[src/rtl/gtp_pkg.sv]
// Purpose : shared types and constants for the GTP tape-image loader.
// Latency : n/a (package only).
// Backpressure: n/a (package only).
package gtp_pkg;

    // Parser states. The order follows the byte order inside a GTP block.
    typedef enum logic [3:0] {
        IDLE,
        TYPE,
        LEN_L,
        LEN_H,
        RSV0,
        RSV1,
        SYNC,
        ST_L,
        ST_H,
        EN_L,
        EN_H,
        DATA,
        CSUM,
        SKIP,
        ERROR
    } gtp_state_t;

    localparam logic [7:0] GTP_TYPE_STD     = 8'h00;
    localparam logic [7:0] GTP_SYNC         = 8'hA5;
    localparam int         GTP_HDR_BYTES    = 5;   // type, len lo/hi, two reserved
    localparam int         GTP_STD_OVERHEAD = 6;   // sync, start lo/hi, end lo/hi, checksum

    // A standard block is consistent when its declared length equals the data
    // span plus the fixed framing bytes. Done in 17 bits so a span near 0xFFFF
    // cannot wrap into a false match.
    function automatic logic std_len_ok(input logic [15:0] span, input logic [15:0] len);
        return ({1'b0, span} + 17'(GTP_STD_OVERHEAD)) == {1'b0, len};
    endfunction

endpackage

[src/rtl/gtp_wr_buf.sv]
// Purpose : single-entry holding register between the GTP parser and Galaksija RAM.
// Latency : push to mem_req is 1 cycle; entry frees the cycle after mem_req && mem_ack.
// Backpressure: full stays high from the cycle after a push until the cycle after the ack.
//
// Ports:
//   clk, reset          system clock, synchronous active-high reset
//   push, push_addr/dat latch one write (only legal while empty, or in the ack cycle)
//   full                holding register occupied (drives ioctl_wait)
//   mem_req/addr/dout   RAM write request, address and data held stable until ack
//   mem_ack             RAM accepts on mem_req && mem_ack
module gtp_wr_buf #(
    parameter int ADDR_W = 16
) (
    input  logic              clk,
    input  logic              reset,
    input  logic              push,
    input  logic [ADDR_W-1:0] push_addr,
    input  logic [7:0]        push_dat,
    input  logic              mem_ack,
    output logic              full,
    output logic              mem_req,
    output logic [ADDR_W-1:0] mem_addr,
    output logic [7:0]        mem_dout
);

    logic full_q;

    always_ff @(posedge clk) begin
        if (reset) begin
            full_q   <= 1'b0;
            mem_addr <= '0;
            mem_dout <= '0;
        end else if (push) begin
            // A push in the ack cycle reloads the entry: the ack retires the
            // old write and the new byte takes its place.
            full_q   <= 1'b1;
            mem_addr <= push_addr;
            mem_dout <= push_dat;
        end else if (full_q && mem_ack) begin
            full_q <= 1'b0;
        end
    end

    assign full = full_q;

    // Reset withdraws the request in the same cycle so no write can slip out
    // while the loader is being torn down.
    assign mem_req = full_q && !reset;

endmodule

[src/rtl/gtp_loader.sv]
// Purpose : parse a GTP tape image from the ioctl stream and write standard-block data to RAM.
// Latency : ioctl_wr strobe of a data byte to mem_req is 1 cycle.
// Backpressure: ioctl_wait is high while a RAM write is pending; strobes then are not accepted.
//
// Ports:
//   clk_sys, reset                  system clock, synchronous active-high reset
//   ioctl_download/wr/dout          download window, byte strobe, byte
//   ioctl_wait                      holding register full
//   mem_addr/dout/req, mem_ack      RAM write handshake
//   load_done                       one-cycle pulse at a clean end of download
//   load_err                        sticky error until the next download starts
//   start_addr/end_addr             first block start, last block end
// Optional: define GTP_CHECKSUM_EN to verify the per-block checksum (sum must be 0xFF).
module gtp_loader
    import gtp_pkg::*;
#(
    parameter int ADDR_W     = 16,
    parameter int MAX_BLOCKS = 255
) (
    input  logic              clk_sys,
    input  logic              reset,
    input  logic              ioctl_download,
    input  logic              ioctl_wr,
    input  logic [7:0]        ioctl_dout,
    output logic              ioctl_wait,
    output logic [ADDR_W-1:0] mem_addr,
    output logic [7:0]        mem_dout,
    output logic              mem_req,
    input  logic              mem_ack,
    output logic              load_done,
    output logic              load_err,
    output logic [ADDR_W-1:0] start_addr,
    output logic [ADDR_W-1:0] end_addr
);

    localparam int CNT_W = $clog2(MAX_BLOCKS + 1);

    gtp_state_t        state;
    logic              dl_q;
    logic              fin_pend;     // download ended, waiting for the last RAM write
    logic              first_std;    // next standard block sets start_addr
    logic              skip_blk;     // current block is not parsed, only consumed
    logic [7:0]        len_lo;
    logic [7:0]        st_lo;
    logic [7:0]        en_lo;
    logic [15:0]       rem;          // block length; counts down while skipping
    logic [15:0]       st_q;
    logic [15:0]       dcnt;         // data bytes still expected in DATA
    logic [ADDR_W-1:0] addr_cnt;
    logic [CNT_W-1:0]  blk_cnt;

    logic              buf_full;
    logic              ack_now;
    logic              dl_rise;
    logic              dl_fall;
    logic              byte_acc;
    logic              push;
    logic [ADDR_W-1:0] push_addr;
    logic [15:0]       end_w;
    logic [15:0]       span;

    assign ack_now  = buf_full && mem_ack;
    assign dl_rise  = ioctl_download && !dl_q;
    assign dl_fall  = dl_q && !ioctl_download;
    assign byte_acc = ioctl_wr && (!buf_full || ack_now) && (state != IDLE)
                      && !fin_pend && !dl_fall;
    assign push     = byte_acc && (state == DATA);
    // When an ack and a strobe coincide the ack is retired first, so the new
    // byte belongs at the already-incremented address.
    assign push_addr = ack_now ? addr_cnt + 1'b1 : addr_cnt;
    assign end_w    = {ioctl_dout, en_lo};
    assign span     = end_w - st_q;
    assign ioctl_wait = buf_full;

    gtp_wr_buf #(.ADDR_W(ADDR_W)) u_wr_buf (
        .clk       (clk_sys),
        .reset     (reset),
        .push      (push),
        .push_addr (push_addr),
        .push_dat  (ioctl_dout),
        .mem_ack   (mem_ack),
        .full      (buf_full),
        .mem_req   (mem_req),
        .mem_addr  (mem_addr),
        .mem_dout  (mem_dout)
    );

`ifdef GTP_CHECKSUM_EN
    // Running sum from the start-address low byte onward; restarted at ST_L so
    // earlier blocks never leak into it.
    logic [7:0] csum;
    logic       csum_bad;

    always_ff @(posedge clk_sys) begin
        if (reset) begin
            csum <= '0;
        end else if (byte_acc) begin
            if (state == ST_L) begin
                csum <= ioctl_dout;
            end else begin
                csum <= csum + ioctl_dout;
            end
        end
    end

    assign csum_bad = (csum + ioctl_dout) != 8'hFF;
`endif

    always_ff @(posedge clk_sys) begin
        if (reset) begin
            state      <= IDLE;
            dl_q       <= 1'b0;
            fin_pend   <= 1'b0;
            first_std  <= 1'b0;
            skip_blk   <= 1'b0;
            len_lo     <= '0;
            st_lo      <= '0;
            en_lo      <= '0;
            rem        <= '0;
            st_q       <= '0;
            dcnt       <= '0;
            addr_cnt   <= '0;
            blk_cnt    <= '0;
            load_done  <= 1'b0;
            load_err   <= 1'b0;
            start_addr <= '0;
            end_addr   <= '0;
        end else begin
            dl_q      <= ioctl_download;
            load_done <= 1'b0;

            if (ack_now) begin
                addr_cnt <= addr_cnt + 1'b1;
            end

            if (state == IDLE) begin
                if (dl_rise) begin
                    state     <= TYPE;
                    load_err  <= 1'b0;
                    blk_cnt   <= '0;
                    first_std <= 1'b1;
                end
            end else if (fin_pend || dl_fall) begin
                // The image is complete only if it ended on a block boundary;
                // judge that after the last RAM write has retired.
                fin_pend <= 1'b1;
                if (!buf_full) begin
                    fin_pend <= 1'b0;
                    state    <= IDLE;
                    if (state != TYPE) begin
                        load_err <= 1'b1;
                    end else begin
                        load_done <= !load_err;
                    end
                end
            end else if (byte_acc) begin
                case (state)
                    TYPE: begin
                        skip_blk <= (ioctl_dout != GTP_TYPE_STD) || (int'(blk_cnt) >= MAX_BLOCKS);
                        state    <= LEN_L;
                    end
                    LEN_L: begin
                        len_lo <= ioctl_dout;
                        state  <= LEN_H;
                    end
                    LEN_H: begin
                        rem   <= {ioctl_dout, len_lo};
                        state <= RSV0;
                    end
                    RSV0: state <= RSV1;
                    RSV1: begin
                        if (skip_blk) begin
                            state <= (rem == 16'd0) ? TYPE : SKIP;
                        end else begin
                            blk_cnt <= blk_cnt + 1'b1;
                            state   <= SYNC;
                        end
                    end
                    SKIP: begin
                        rem <= rem - 16'd1;
                        if (rem == 16'd1) begin
                            state <= TYPE;
                        end
                    end
                    SYNC: begin
                        if (ioctl_dout != GTP_SYNC) begin
                            load_err <= 1'b1;
                            state    <= ERROR;
                        end else begin
                            state <= ST_L;
                        end
                    end
                    ST_L: begin
                        st_lo <= ioctl_dout;
                        state <= ST_H;
                    end
                    ST_H: begin
                        st_q  <= {ioctl_dout, st_lo};
                        state <= EN_L;
                    end
                    EN_L: begin
                        en_lo <= ioctl_dout;
                        state <= EN_H;
                    end
                    EN_H: begin
                        if ((end_w < st_q) || !std_len_ok(span, rem)) begin
                            load_err <= 1'b1;
                            state    <= ERROR;
                        end else begin
                            if (first_std) begin
                                start_addr <= ADDR_W'(st_q);
                                first_std  <= 1'b0;
                            end
                            end_addr <= ADDR_W'(end_w);
                            addr_cnt <= ADDR_W'(st_q);
                            dcnt     <= span;
                            state    <= (span == 16'd0) ? CSUM : DATA;
                        end
                    end
                    DATA: begin
                        dcnt <= dcnt - 16'd1;
                        if (dcnt == 16'd1) begin
                            state <= CSUM;
                        end
                    end
                    CSUM: begin
`ifdef GTP_CHECKSUM_EN
                        if (csum_bad) begin
                            load_err <= 1'b1;
                        end
`endif
                        state <= TYPE;
                    end
                    ERROR: state <= ERROR;
                    default: state <= IDLE;
                endcase
            end
        end
    end

    // hps_io must honour ioctl_wait; an ack in the same cycle frees the entry.
    a_wr_while_full: assert property (@(posedge clk_sys) disable iff (reset)
        !(ioctl_wr && ioctl_wait && !mem_ack));

endmodule

[config.mk]
export PLATFORM = ihp-sg13g2
export DESIGN_NAME = gtp_loader
export DESIGN_NICKNAME = d
export VERILOG_FILES = /design/src/rtl/gtp_pkg.sv /design/src/rtl/gtp_wr_buf.sv /design/src/rtl/gtp_loader.sv
export SDC_FILE = /design/constraint.sdc
export NUM_CORES = 1
export LEC_CHECK = 0
export BUFFER_PORTS_ARGS = -buffer_cell sg13g2_buf_2
export CAP_MARGIN = 20
export CORE_MARGIN = 20
export CORE_UTILIZATION = 56
export CTS_CLUSTER_SIZE = 8
export DETAILED_ROUTE_END_ITERATION = 7
export GPL_TIMING_DRIVEN = 1
export PLACE_DENSITY = 0.79
export SLEW_MARGIN = 20
export SYNTH_ARGS = -nofsm -noshare
export SYNTH_HDL_FRONTEND = slang
export SYNTH_SLANG_ARGS = --single-unit
[constraint.sdc]
create_clock -name clk_sys -period 2.7 [get_ports clk_sys]
set_input_delay 0.675 -clock clk_sys [delete_from_list [all_inputs] [get_ports clk_sys]]
set_output_delay 0.675 -clock clk_sys [all_outputs]
set_load 0.05 [all_outputs]
==> impl_metrics.json, run 1 <==
{
  "end_kind": "flip-flop",
  "cts-htree-levels": 5,
  "die-area_sq_mm": 0.0525,
  "fp.dieH_um": 229,
  "num_antenna_cells": 0,
  "numPortBuffers": 72,
  "syn_area_per_cell_sq_um": 14.4,
  "max_cap_violations": 0,
  "skew_ns": 0.00745,
  "rows": 49,
  "vias_per_cell": 6.12,
  "vias": 11000,
  "power_frac_comb_pct": 8.3,
  "overflow": 0,
  "tns_ns": -0.508,
  "preCtsSetupSlack_ns": -0.216,
  "fin_crit_ns": 2.74,
  "clk_pin_slew_ns": 0.03,
  "power.leakage_nw": 795,
  "final-hold-violation-count": 0,
  "syn_inst": 1392,
  "violations": "fanout limit, setup timing",
  "clock_power_share_pct": 40.2,
  "endpoint": "start_addr[7]$_SDFFE_PP0P_",
  "rr_worst_depth": 21,
  "drive_gt1_share_pct": 11.0,
  "ys.warnings.count": 1,
  "setup_violations": 34,
  "area_delta_synth_final_pct": 22.4,
  "drt-total-wl_um": 45400,
  "final_util_pct": 70.1,
  "crit_arrival_ns": 2.99,
  "ys_seq_area_share_pct": 39.9,
  "mostFrequentLayoutCells": "buf_1, nor2_1, nand2_1",
  "antenna_found_initial": 0,
  "grt_max_degree": 17,
  "io-pin-count": 73,
  "drv_fanout": 1,
  "final_common_cell": "buf_1",
  "clkSinkCount": 163,
  "internal_power_w": 0.00525,
  "initial_utilization_pct": 57.3,
  "dpl.hpwl_um": 34700,
  "clk_path_buf_depth": 3,
  "slew_viol_final": 0,
  "drc": 0,
  "clock_latency_ns": 0.37,
  "cts_tree": "done",
  "wl_per_cell_um": 25.2,
  "r2r-start": "st_q[0]$_SDFFE_PP0P_",
  "cts_buffers": 49,
  "ant_nets": 0,
  "outcome": "complete, but fails checks",
  "switching_share_pct": 18.6,
  "peakVddDrop_mv": 11.1,
  "cp.required_ns": 2.95,
  "worst_setup_path_start_kind": "flip-flop",
  "grt_setup_unrepaired": "true",
  "grt_pass1_vias": 10400,
  "dr.pass1.iters": 5,
  "critical_path_class": "flip-flop to flip-flop",
  "cp-startpoint": "st_q[0]$_SDFFE_PP0P_",
  "cts_hold_buf": 0,
  "globalplace.congestion": 0.503,
  "cts_root_buf": "buf_8",
  "power_density_mw_per_mm2": 263,
  "drtIter0Drc": 737,
  "grtUsageTotal_pct": 11.3,
  "pwr-share-seq_pct": 51.5,
  "grt_pass1_wl_um": 69300,
  "synth_area_sq_mm": 0.0200,
  "r2r_end": "start_addr[7]$_SDFFE_PP0P_",
  "hold_class": "flip-flop to flip-flop",
  "max-slew-margin-rel_pct": 77.5,
  "die_w_um": 229,
  "tightest_slew_ns": 0.565,
  "fin_crit_sh_pct": 101,
  "finalHoldWorstSlack_ns": 0.291,
  "r2r_setup_slack_ns": -0.04,
  "layout.nets": 1814,
  "switchingPower_w": 0.00120,
  "synth_seq_cells": 163,
  "fmax_ghz": 0.365,
  "yosys.cell_types.count": 37,
  "critPathMaxFanout": 5,
  "setup_ws_ns": -0.0405,
  "n_tap_cell": 0,
  "coreArea_sq_mm": 0.0349
}
## routing by layer
metal / global-route usage, % / routed length, um / part of all wire [%]
Metal2: 28.1 / 22100 / 49
Metal3: 18.1 / 20400 / 45
Metal4: 0.0420 / 2870 / 6.3
Metal5: 0 / 51 / 0.11
## per-stage QoR
step / instance area (sq um) / instances / power (W)
2_1_floorplan: 21300 / 1554 / 0.00369
3_3_place_gp: 22500 / 1720 / 0.00383
3_5_place_dp: 22500 / 1720 / 0.00384
4_1_cts: 24100 / 1778 / 0.00644
5_1_grt: 24500 / 1802 / 0.00663
6_report: 24500 / 1802 / 0.00645
## sequential cells by signal, summed over array words and instances (netlist names)
name / count
blk_cnt: 8
rem: 16
start_addr: 16
fin_pend: 1
load_done: 1
state: 4
st_q: 16
st_lo: 8
skip_blk: 1
addr_cnt: 16
load_err: 1
en_lo: 8
end_addr: 16
first_std: 1
dl_q: 1
u_wr_buf.mem_addr: 16
u_wr_buf.full: 1
u_wr_buf.mem_dout: 8
len_lo: 8
dcnt: 16
## cells by family after synthesis
| kind of cell | after synthesis | share of synthesized area, % |
|---|---|---|
| AOI/OAI and AO/OA | 282 | 14.3 |
| muxes | 74 | 6.71 |
| DFF | 163 | 39.9 |
| other | 1 | 0.0363 |
| buffers and inverters | 170 | 7.45 |
| xor gates and xnor gates | 45 | 3.26 |
| and+or+nand+nor | 657 | 28.3 |
## timing repair
item	4_1_cts	5_1_grt
setup endpoints to repair	65	69
gates resized for setup	2	35
pin swaps	6	32
setup buffers	6	26
## synthesized netlist by cell type (all sizes together)
| cell | instances | area [sq um] |
|---|---|---|
| xor2 | 20 | 290 |
| nand4 | 18 | 196 |
| nor4 | 18 | 207 |
| o21ai | 95 | 862 |
| dfrbpq | 163 | 7990 |
| nand2 | 167 | 1220 |
| a221oi | 29 | 421 |
| a21o | 29 | 368 |
| buf | 132 | 1280 |
| nand2b | 36 | 327 |
| and2 | 17 | 154 |
| a22oi | 25 | 271 |
| and3 | 18 | 229 |
| a21oi | 104 | 943 |
| nor2 | 170 | 1240 |
| or4 | 1 | 14.5 |
| tiehi | 1 | 7.26 |
| xnor2 | 25 | 363 |
| and4 | 15 | 218 |
| or2 | 14 | 127 |
| inv | 38 | 209 |
| nor3 | 30 | 301 |
| or3 | 5 | 63.5 |
| mux2 | 74 | 1340 |
| nand3b | 9 | 114 |
| nand3 | 46 | 417 |
| nor2b | 93 | 851 |
## power by group through the flow
| stage | clock, W | sequential (W) | combinational (W) |
|---|---|---|---|
| final | 0.00259 | 0.00332 | 0.000532 |
| after global routing | 0.00273 | 0.00332 | 0.000583 |
| after CTS | 0.00261 | 0.00332 | 0.000501 |
| after detailed placement | 0 | 0.00335 | 0.000492 |
| after global placement | 0 | 0.00335 | 0.000481 |
| after floorplan | 0 | 0.00335 | 0.000344 |
## final cells by class
cell class / count / area [sq um]
Sequential cell: 163 / 7990
Timing Repair Buffer: 328 / 3000
Fill cell: 1688 / 10400
Tie cell: 163 / 1180
Clock inverter: 3 / 16.3
Inverter: 38 / 209
Clock buffer: 49 / 1500
Multi-Input combinational cell: 1058 / 10600
## worst min path at each step
stage | slack [ns] | cells past startpoint | from | end
CTS | 0.29 | 2 | st_lo[1]$_SDFFE_PP0P_ | st_q[1]$_SDFFE_PP0P_
global placement | 0.28 | 2 | st_lo[3]$_SDFFE_PP0P_ | st_q[3]$_SDFFE_PP0P_
finish | 0.29 | 1 | load_err$_SDFFE_PP0P_ | load_done$_SDFF_PP0_
global route | 0.31 | 2 | st_lo[4]$_SDFFE_PP0P_ | st_q[4]$_SDFFE_PP0P_
detailed placement | 0.29 | 2 | st_lo[0]$_SDFFE_PP0P_ | st_q[0]$_SDFFE_PP0P_
floorplan | 0.27 | 2 | st_lo[4]$_SDFFE_PP0P_ | st_q[4]$_SDFFE_PP0P_
## worst max-delay path: stages (launching register included)
cell	delay (ns)
dfrbpq_1	0.18
nor2b_2	0.11
a221oi_1	0.08
buf_2	0.12
buf_8	0.09
o21ai_1	0.12
nand3_1	0.15
buf_4	0.13
buf_8	0.08
nand2_1	0.04
nand3b_1	0.15
buf_1	0.11
o21ai_1	0.11
nand4_1	0.15
a221oi_1	0.24
nand3_1	0.12
buf_4	0.11
buf_2	0.07
nor3_2	0.10
buf_8	0.12
buf_16	0.08
mux2_1	0.16
(Power assumes the default switching activity.)
==> run 2: changes to the inputs <==
CORE_UTILIZATION = 45   (was 56)
PLACE_DENSITY = 0.65   (was 0.79)
clock period = 2.4 ns   (was 2.7 ns; I/O delays follow)
==> impl_metrics.json, run 2 (synthesized netlist as in run 1, its figures left out) <==
{
  "fmax_ghz": 0.370,
  "critPathMaxFanout": 8,
  "clkSinkCount": 163,
  "nFillCells": 2454,
  "clock_latency_ns": 0.38,
  "cpMostUsedCell": "buf_2",
  "stdcell_count": 1900,
  "grt_max_degree": 17,
  "cts_buffers": 49,
  "area_delta_synth_final_pct": 26.1,
  "skew_ns": 0.0210,
  "grt_setup_unrepaired": "true",
  "drc": 0,
  "slew_viol_final": 0,
  "n_tap_cell": 0,
  "cpMaxStageDelayCell": "a22oi_1",
  "power.leakage_nw": 1290,
  "final_common_cell": "buf_1",
  "die-area_sq_mm": 0.0630,
  "die_w_um": 251,
  "cp.required_ns": 2.66,
  "numPortBuffers": 72,
  "vias_per_cell": 5.79,
  "setup_violations": 69,
  "path_cells": "nor2b_2 > a221oi_1 > buf_2 > o21ai_1 > nand2_2 > a22oi_1 > xnor2_1 > buf_2 > buf_2 > and3_1 > or3_1 > nand3b_1 > nor4_2 > nand3_1 > buf_2 > nor3_2 > buf_8 > buf_1 > mux2_1",
  "setup_ws_ns": -0.302,
  "drv_fanout": 1,
  "initial_utilization_pct": 45.7,
  "max-slew-margin-rel_pct": 85.7,
  "violations": "fanout limit, setup timing",
  "drt-total-wl_um": 46800,
  "drive_gt1_share_pct": 11.7,
  "power_density_mw_per_mm2": 288,
  "rr_worst_depth": 19,
  "hold_class": "flip-flop to flip-flop",
  "tns_ns": -16.77,
  "multi_input_comb_area_sq_mm": 0.0106,
  "dpl.hpwl_um": 36500,
  "dr.pass1.iters": 5,
  "crit_path_max_incr_delay_ns": 0.19,
  "end_kind": "flip-flop",
  "max_cap_violations": 0,
  "grtUsageTotal_pct": 9.77,
  "cts_tree": "done",
  "overflow": 0,
  "switchingPower_w": 0.00136,
  "peakVddDrop_mv": 7.37,
  "pwr-share-seq_pct": 51.4,
  "wl_metal4_um": 1910,
  "grt_pass1_wl_um": 71900,
  "power_frac_comb_pct": 8.4,
  "placedInstanceArea_sq_mm": 0.0232,
  "internal_power_w": 0.00591,
  "fin_crit_sh_pct": 113,
  "outcome": "complete, but fails checks",
  "power_w": 0.00727,
  "wl_per_cell_um": 24.6,
  "whs_path_depth": 1,
  "num_antenna_cells": 0,
  "tightest_slew_ns": 0.359,
  "cp-startpoint": "st_q[0]$_SDFFE_PP0P_",
  "r2r_end": "start_addr[10]$_SDFFE_PP0P_",
  "cts_hold_buf": 0,
  "switching_share_pct": 18.7,
  "cts_root_buf": "buf_8",
  "coreArea_sq_mm": 0.0438,
  "final-hold-violation-count": 0,
  "crit_arrival_ns": 2.96,
  "antenna_found_initial": 0,
  "endpoint": "start_addr[10]$_SDFFE_PP0P_",
  "metal2_length_um": 23000,
  "design_area_sq_mm": 0.0253,
  "drtIter0Drc": 693,
  "seqCellArea_sq_mm": 0.00799,
  "cts-htree-levels": 5,
  "grt_pass1_vias": 10900,
  "clk_path_buf_depth": 3,
  "layout.nets": 1912,
  "critical_path_class": "flip-flop to flip-flop",
  "io-pin-count": 73,
  "metal3_length_um": 21900,
  "globalplace.congestion": 0.484,
  "r2r-start": "st_q[0]$_SDFFE_PP0P_",
  "ant_nets": 0,
  "fp.dieH_um": 251,
  "vias": 11000,
  "clock_power_share_pct": 40.2,
  "dp_cells": 1815,
  "rows": 55,
  "mostFrequentLayoutCells": "buf_1, nor2_1, nand2_1, tiehi, dfrbpq_1",
  "worst_setup_path_start_kind": "flip-flop",
  "r2r_setup_slack_ns": -0.30,
  "clk_pin_slew_ns": 0.03,
  "fin_crit_ns": 2.70
}
[run 2: repair_timing]
action / CTS / global route
resized for setup: 29 / 11
pin swaps: 36 / 25
setup buffers: 28 / 11
setup endpoints to repair: 69 / 69
[run 2: worst min-delay path by stage]
stage | from | to | slack (ns)
floorplan | st_lo[4]$_SDFFE_PP0P_ | st_q[4]$_SDFFE_PP0P_ | 0.27
global placement | load_err$_SDFFE_PP0P_ | load_done$_SDFF_PP0_ | 0.27
detailed placement | load_err$_SDFFE_PP0P_ | load_done$_SDFF_PP0_ | 0.27
CTS | load_err$_SDFFE_PP0P_ | load_done$_SDFF_PP0_ | 0.28
global route | load_err$_SDFFE_PP0P_ | load_done$_SDFF_PP0_ | 0.30
finish | load_err$_SDFFE_PP0P_ | load_done$_SDFF_PP0_ | 0.28
[run 2: power by group through the flow]
stage,Sequential (W),Combinational (W),Clock (W)
final,0.00374,0.000608,0.00293
after global routing,0.00374,0.000667,0.00308
after CTS,0.00374,0.000590,0.00295
after detailed placement,0.00377,0.000574,0
after global placement,0.00377,0.000566,0
after floorplan,0.00377,0.000387,0
[run 2: layer usage]
metal	GRT usage (%)	vias up	share of wire, %
Metal4	0.355	10	4.1
Metal1	-	5715	-
Metal5	0	-	0.051
Metal2	23.1	4926	49
Metal3	16.4	349	47
[run 2: final cells by class]
type	instances	share of cell area, %
flip-flops and latches	163	31.6
multi-input cells	1058	42.2
clock buffers	49	5.96
clock inverters	3	0.0647
repair buffers	426	14.7
tie cells	163	4.68
inverters	38	0.826
[run 2: through the flow]
step | setup WS (ns) | utilization [%] | hold WS (ns)
after floorplan | -0.288 | - | 0.273
after global placement | -0.404 | 53.0 | 0.274
after detailed placement | -0.486 | 53.0 | 0.273
after CTS | -0.200 | 57.4 | 0.276
after global routing | -0.449 | 57.6 | 0.303
final | -0.302 | 57.6 | 0.277
[run 2: worst max-delay path: cells and delay by family (launching register included)]
family / cells / cell delay, ns
AND/OR/NAND/NOR: 8 / 0.99
buffers and inverters: 6 / 0.66
AO/OA/AOI/OAI: 3 / 0.45
flip-flops: 1 / 0.18
multiplexers: 1 / 0.16
XOR/XNOR: 1 / 0.14
==> run 3: changes to the inputs <==
RECOVER_POWER = 50   (was not set)
REMOVE_ABC_BUFFERS = 1   (was not set)
==> impl_metrics.json, run 3 (synthesized netlist as in run 1, its figures left out) <==
{
  "grt_pass1_vias": 11000,
  "dr.pass1.iters": 5,
  "overflow": 0,
  "crit_arrival_ns": 2.99,
  "skew_ns": 0.00636,
  "worst_setup_path_start_kind": "flip-flop",
  "die_w_um": 251,
  "clk_path_buf_depth": 3,
  "globalplace.congestion": 0.501,
  "peakVddDrop_mv": 8.25,
  "critPathMaxFanout": 8,
  "grt_max_degree": 17,
  "hold_class": "flip-flop to flip-flop",
  "io-pin-count": 73,
  "max-slew-margin-rel_pct": 85.7,
  "fin_crit_sh_pct": 114,
  "cpMostUsedCell": "buf_2",
  "power.leakage_nw": 1270,
  "crit_buf_inv": 9,
  "rows": 55,
  "power_density_mw_per_mm2": 285,
  "final_util_pct": 58.1,
  "crit_path_max_incr_delay_ns": 0.18,
  "clkSinkCount": 163,
  "fin_crit_ns": 2.74,
  "antenna_found_initial": 0,
  "violations": "fanout limit, setup timing",
  "initial_utilization_pct": 45.7,
  "clk_pin_slew_ns": 0.03,
  "path_cells": "nor2b_2 > a221oi_1 > buf_2 > buf_1 > o21ai_1 > nand3_1 > buf_8 > a22oi_1 > buf_2 > buf_2 > nand4_1 > and4_2 > buf_1 > o21ai_1 > nand3_1 > buf_4 > nor3_2 > buf_2 > buf_16 > mux2_1",
  "setup_violations": 69,
  "slew_viol_final": 0,
  "dp_cells": 1801,
  "dpl.hpwl_um": 35700,
  "layout.nets": 1926,
  "final-hold-violation-count": 0,
  "nFillCells": 2468,
  "cts_root_buf": "buf_8",
  "drt-total-wl_um": 45900,
  "fmax_ghz": 0.365,
  "multi_input_comb_area_sq_mm": 0.0107,
  "mostFrequentLayoutCells": "buf_1, tiehi, nand2_1",
  "cp.required_ns": 2.65,
  "seqCellArea_sq_mm": 0.00799,
  "drv_fanout": 1,
  "cts_buffers": 49,
  "tightest_slew_ns": 0.359,
  "cpMaxStageDelayCell": "a22oi_1",
  "area_delta_synth_final_pct": 27.2,
  "stdcell_count": 1914,
  "vias_per_cell": 5.74,
  "end_kind": "flip-flop",
  "setup_ws_ns": -0.339,
  "cts-htree-levels": 5,
  "grt_pass1_wl_um": 71700,
  "cts_tree": "done",
  "ant_nets": 0,
  "grtUsageTotal_pct": 9.70,
  "outcome": "complete, but fails checks",
  "grt_setup_unrepaired": "true",
  "fp.dieH_um": 251,
  "vias": 11000,
  "max_cap_violations": 0,
  "critical_path_class": "flip-flop to flip-flop",
  "coreArea_sq_mm": 0.0438,
  "cpLargestDelayFamily": "buffers and inverters",
  "numPortBuffers": 72,
  "final_common_cell": "buf_1",
  "clock_latency_ns": 0.38,
  "drive_gt1_share_pct": 9.72,
  "n_tap_cell": 0,
  "num_antenna_cells": 0,
  "drtIter0Drc": 629,
  "die-area_sq_mm": 0.0630,
  "drc": 0,
  "wl_per_cell_um": 24.0
}
-- run 3: cell count changes in the layout (fill, tap and decap cells not counted), sizes merged --
cell	change
buf	+14
-- run 3: path summary, 6_finish.rpt --
check	end	cells past startpoint	slack, ns	from
setup / recovery	end_addr[9]$_SDFFE_PP0P_	20	-0.34	st_q[0]$_SDFFE_PP0P_
hold / removal	st_q[0]$_SDFFE_PP0P_	2	0.29	st_lo[0]$_SDFFE_PP0P_
setup reg to reg	end_addr[9]$_SDFFE_PP0P_	20	-0.34	st_q[0]$_SDFFE_PP0P_
hold reg to reg	st_q[0]$_SDFFE_PP0P_	2	0.29	st_lo[0]$_SDFFE_PP0P_
-- run 3: report_power, final --
part | switching (W) | internal [W]
Clock | 0.000934 | 0.00198
Sequential | 0.0000224 | 0.00372
Combinational | 0.000394 | 0.000213
Total | 0.00135 | 0.00591
-- run 3: worst register-to-register path, delay by kind of cell, from the launching register on --
| family | cells | stage delay, ns |
|---|---|---|
| and+or+nand+nor | 6 | 0.79 |
| DFF | 1 | 0.17 |
| buffers and inverters | 9 | 0.98 |
| muxes | 1 | 0.16 |
| AOI/OAI and AO/OA | 4 | 0.51 |
-- run 3: stage by stage --
step | cell area, sq um | setup WS (ns) | power [W] | TNS [ns] | hold slack (ns)
2_1_floorplan | 19900 | -1.18 | 0.00409 | -56.89 | 0.266
3_3_place_gp | 23200 | -0.536 | 0.00433 | -31.96 | 0.280
3_5_place_dp | 23200 | -0.592 | 0.00434 | -35.78 | 0.286
4_1_cts | 25400 | -0.235 | 0.00727 | -11.66 | 0.296
5_1_grt | 25500 | -0.500 | 0.00748 | -29.29 | 0.305
6_report | 25500 | -0.339 | 0.00727 | -18.54 | 0.291
-- run 3: repair_timing --
| action | in CTS | in global routing |
|---|---|---|
| gates resized for setup | 40 | 38 |
| endpoints found under the setup margin | 69 | 69 |
| setup buffers | 58 | 20 |
| hold buffers | 0 | 0 |
| pin swaps | 25 | 46 |
-- run 3: cell type report --
cell class	count	area share, %
Multi-Input combinational cell	1058	41.9
Sequential cell	163	31.4
Timing Repair Buffer	440	15.3
Clock buffer	49	5.91
Tie cell	163	4.64
Inverter	38	0.833
Clock inverter	3	0.0641
-- run 3: per-layer routing --
metal   wire length [um]  GRT usage (%)
Metal2             23500           23.9
Metal3             20600           15.7
Metal4              1750         0.0627
Metal5                75              0
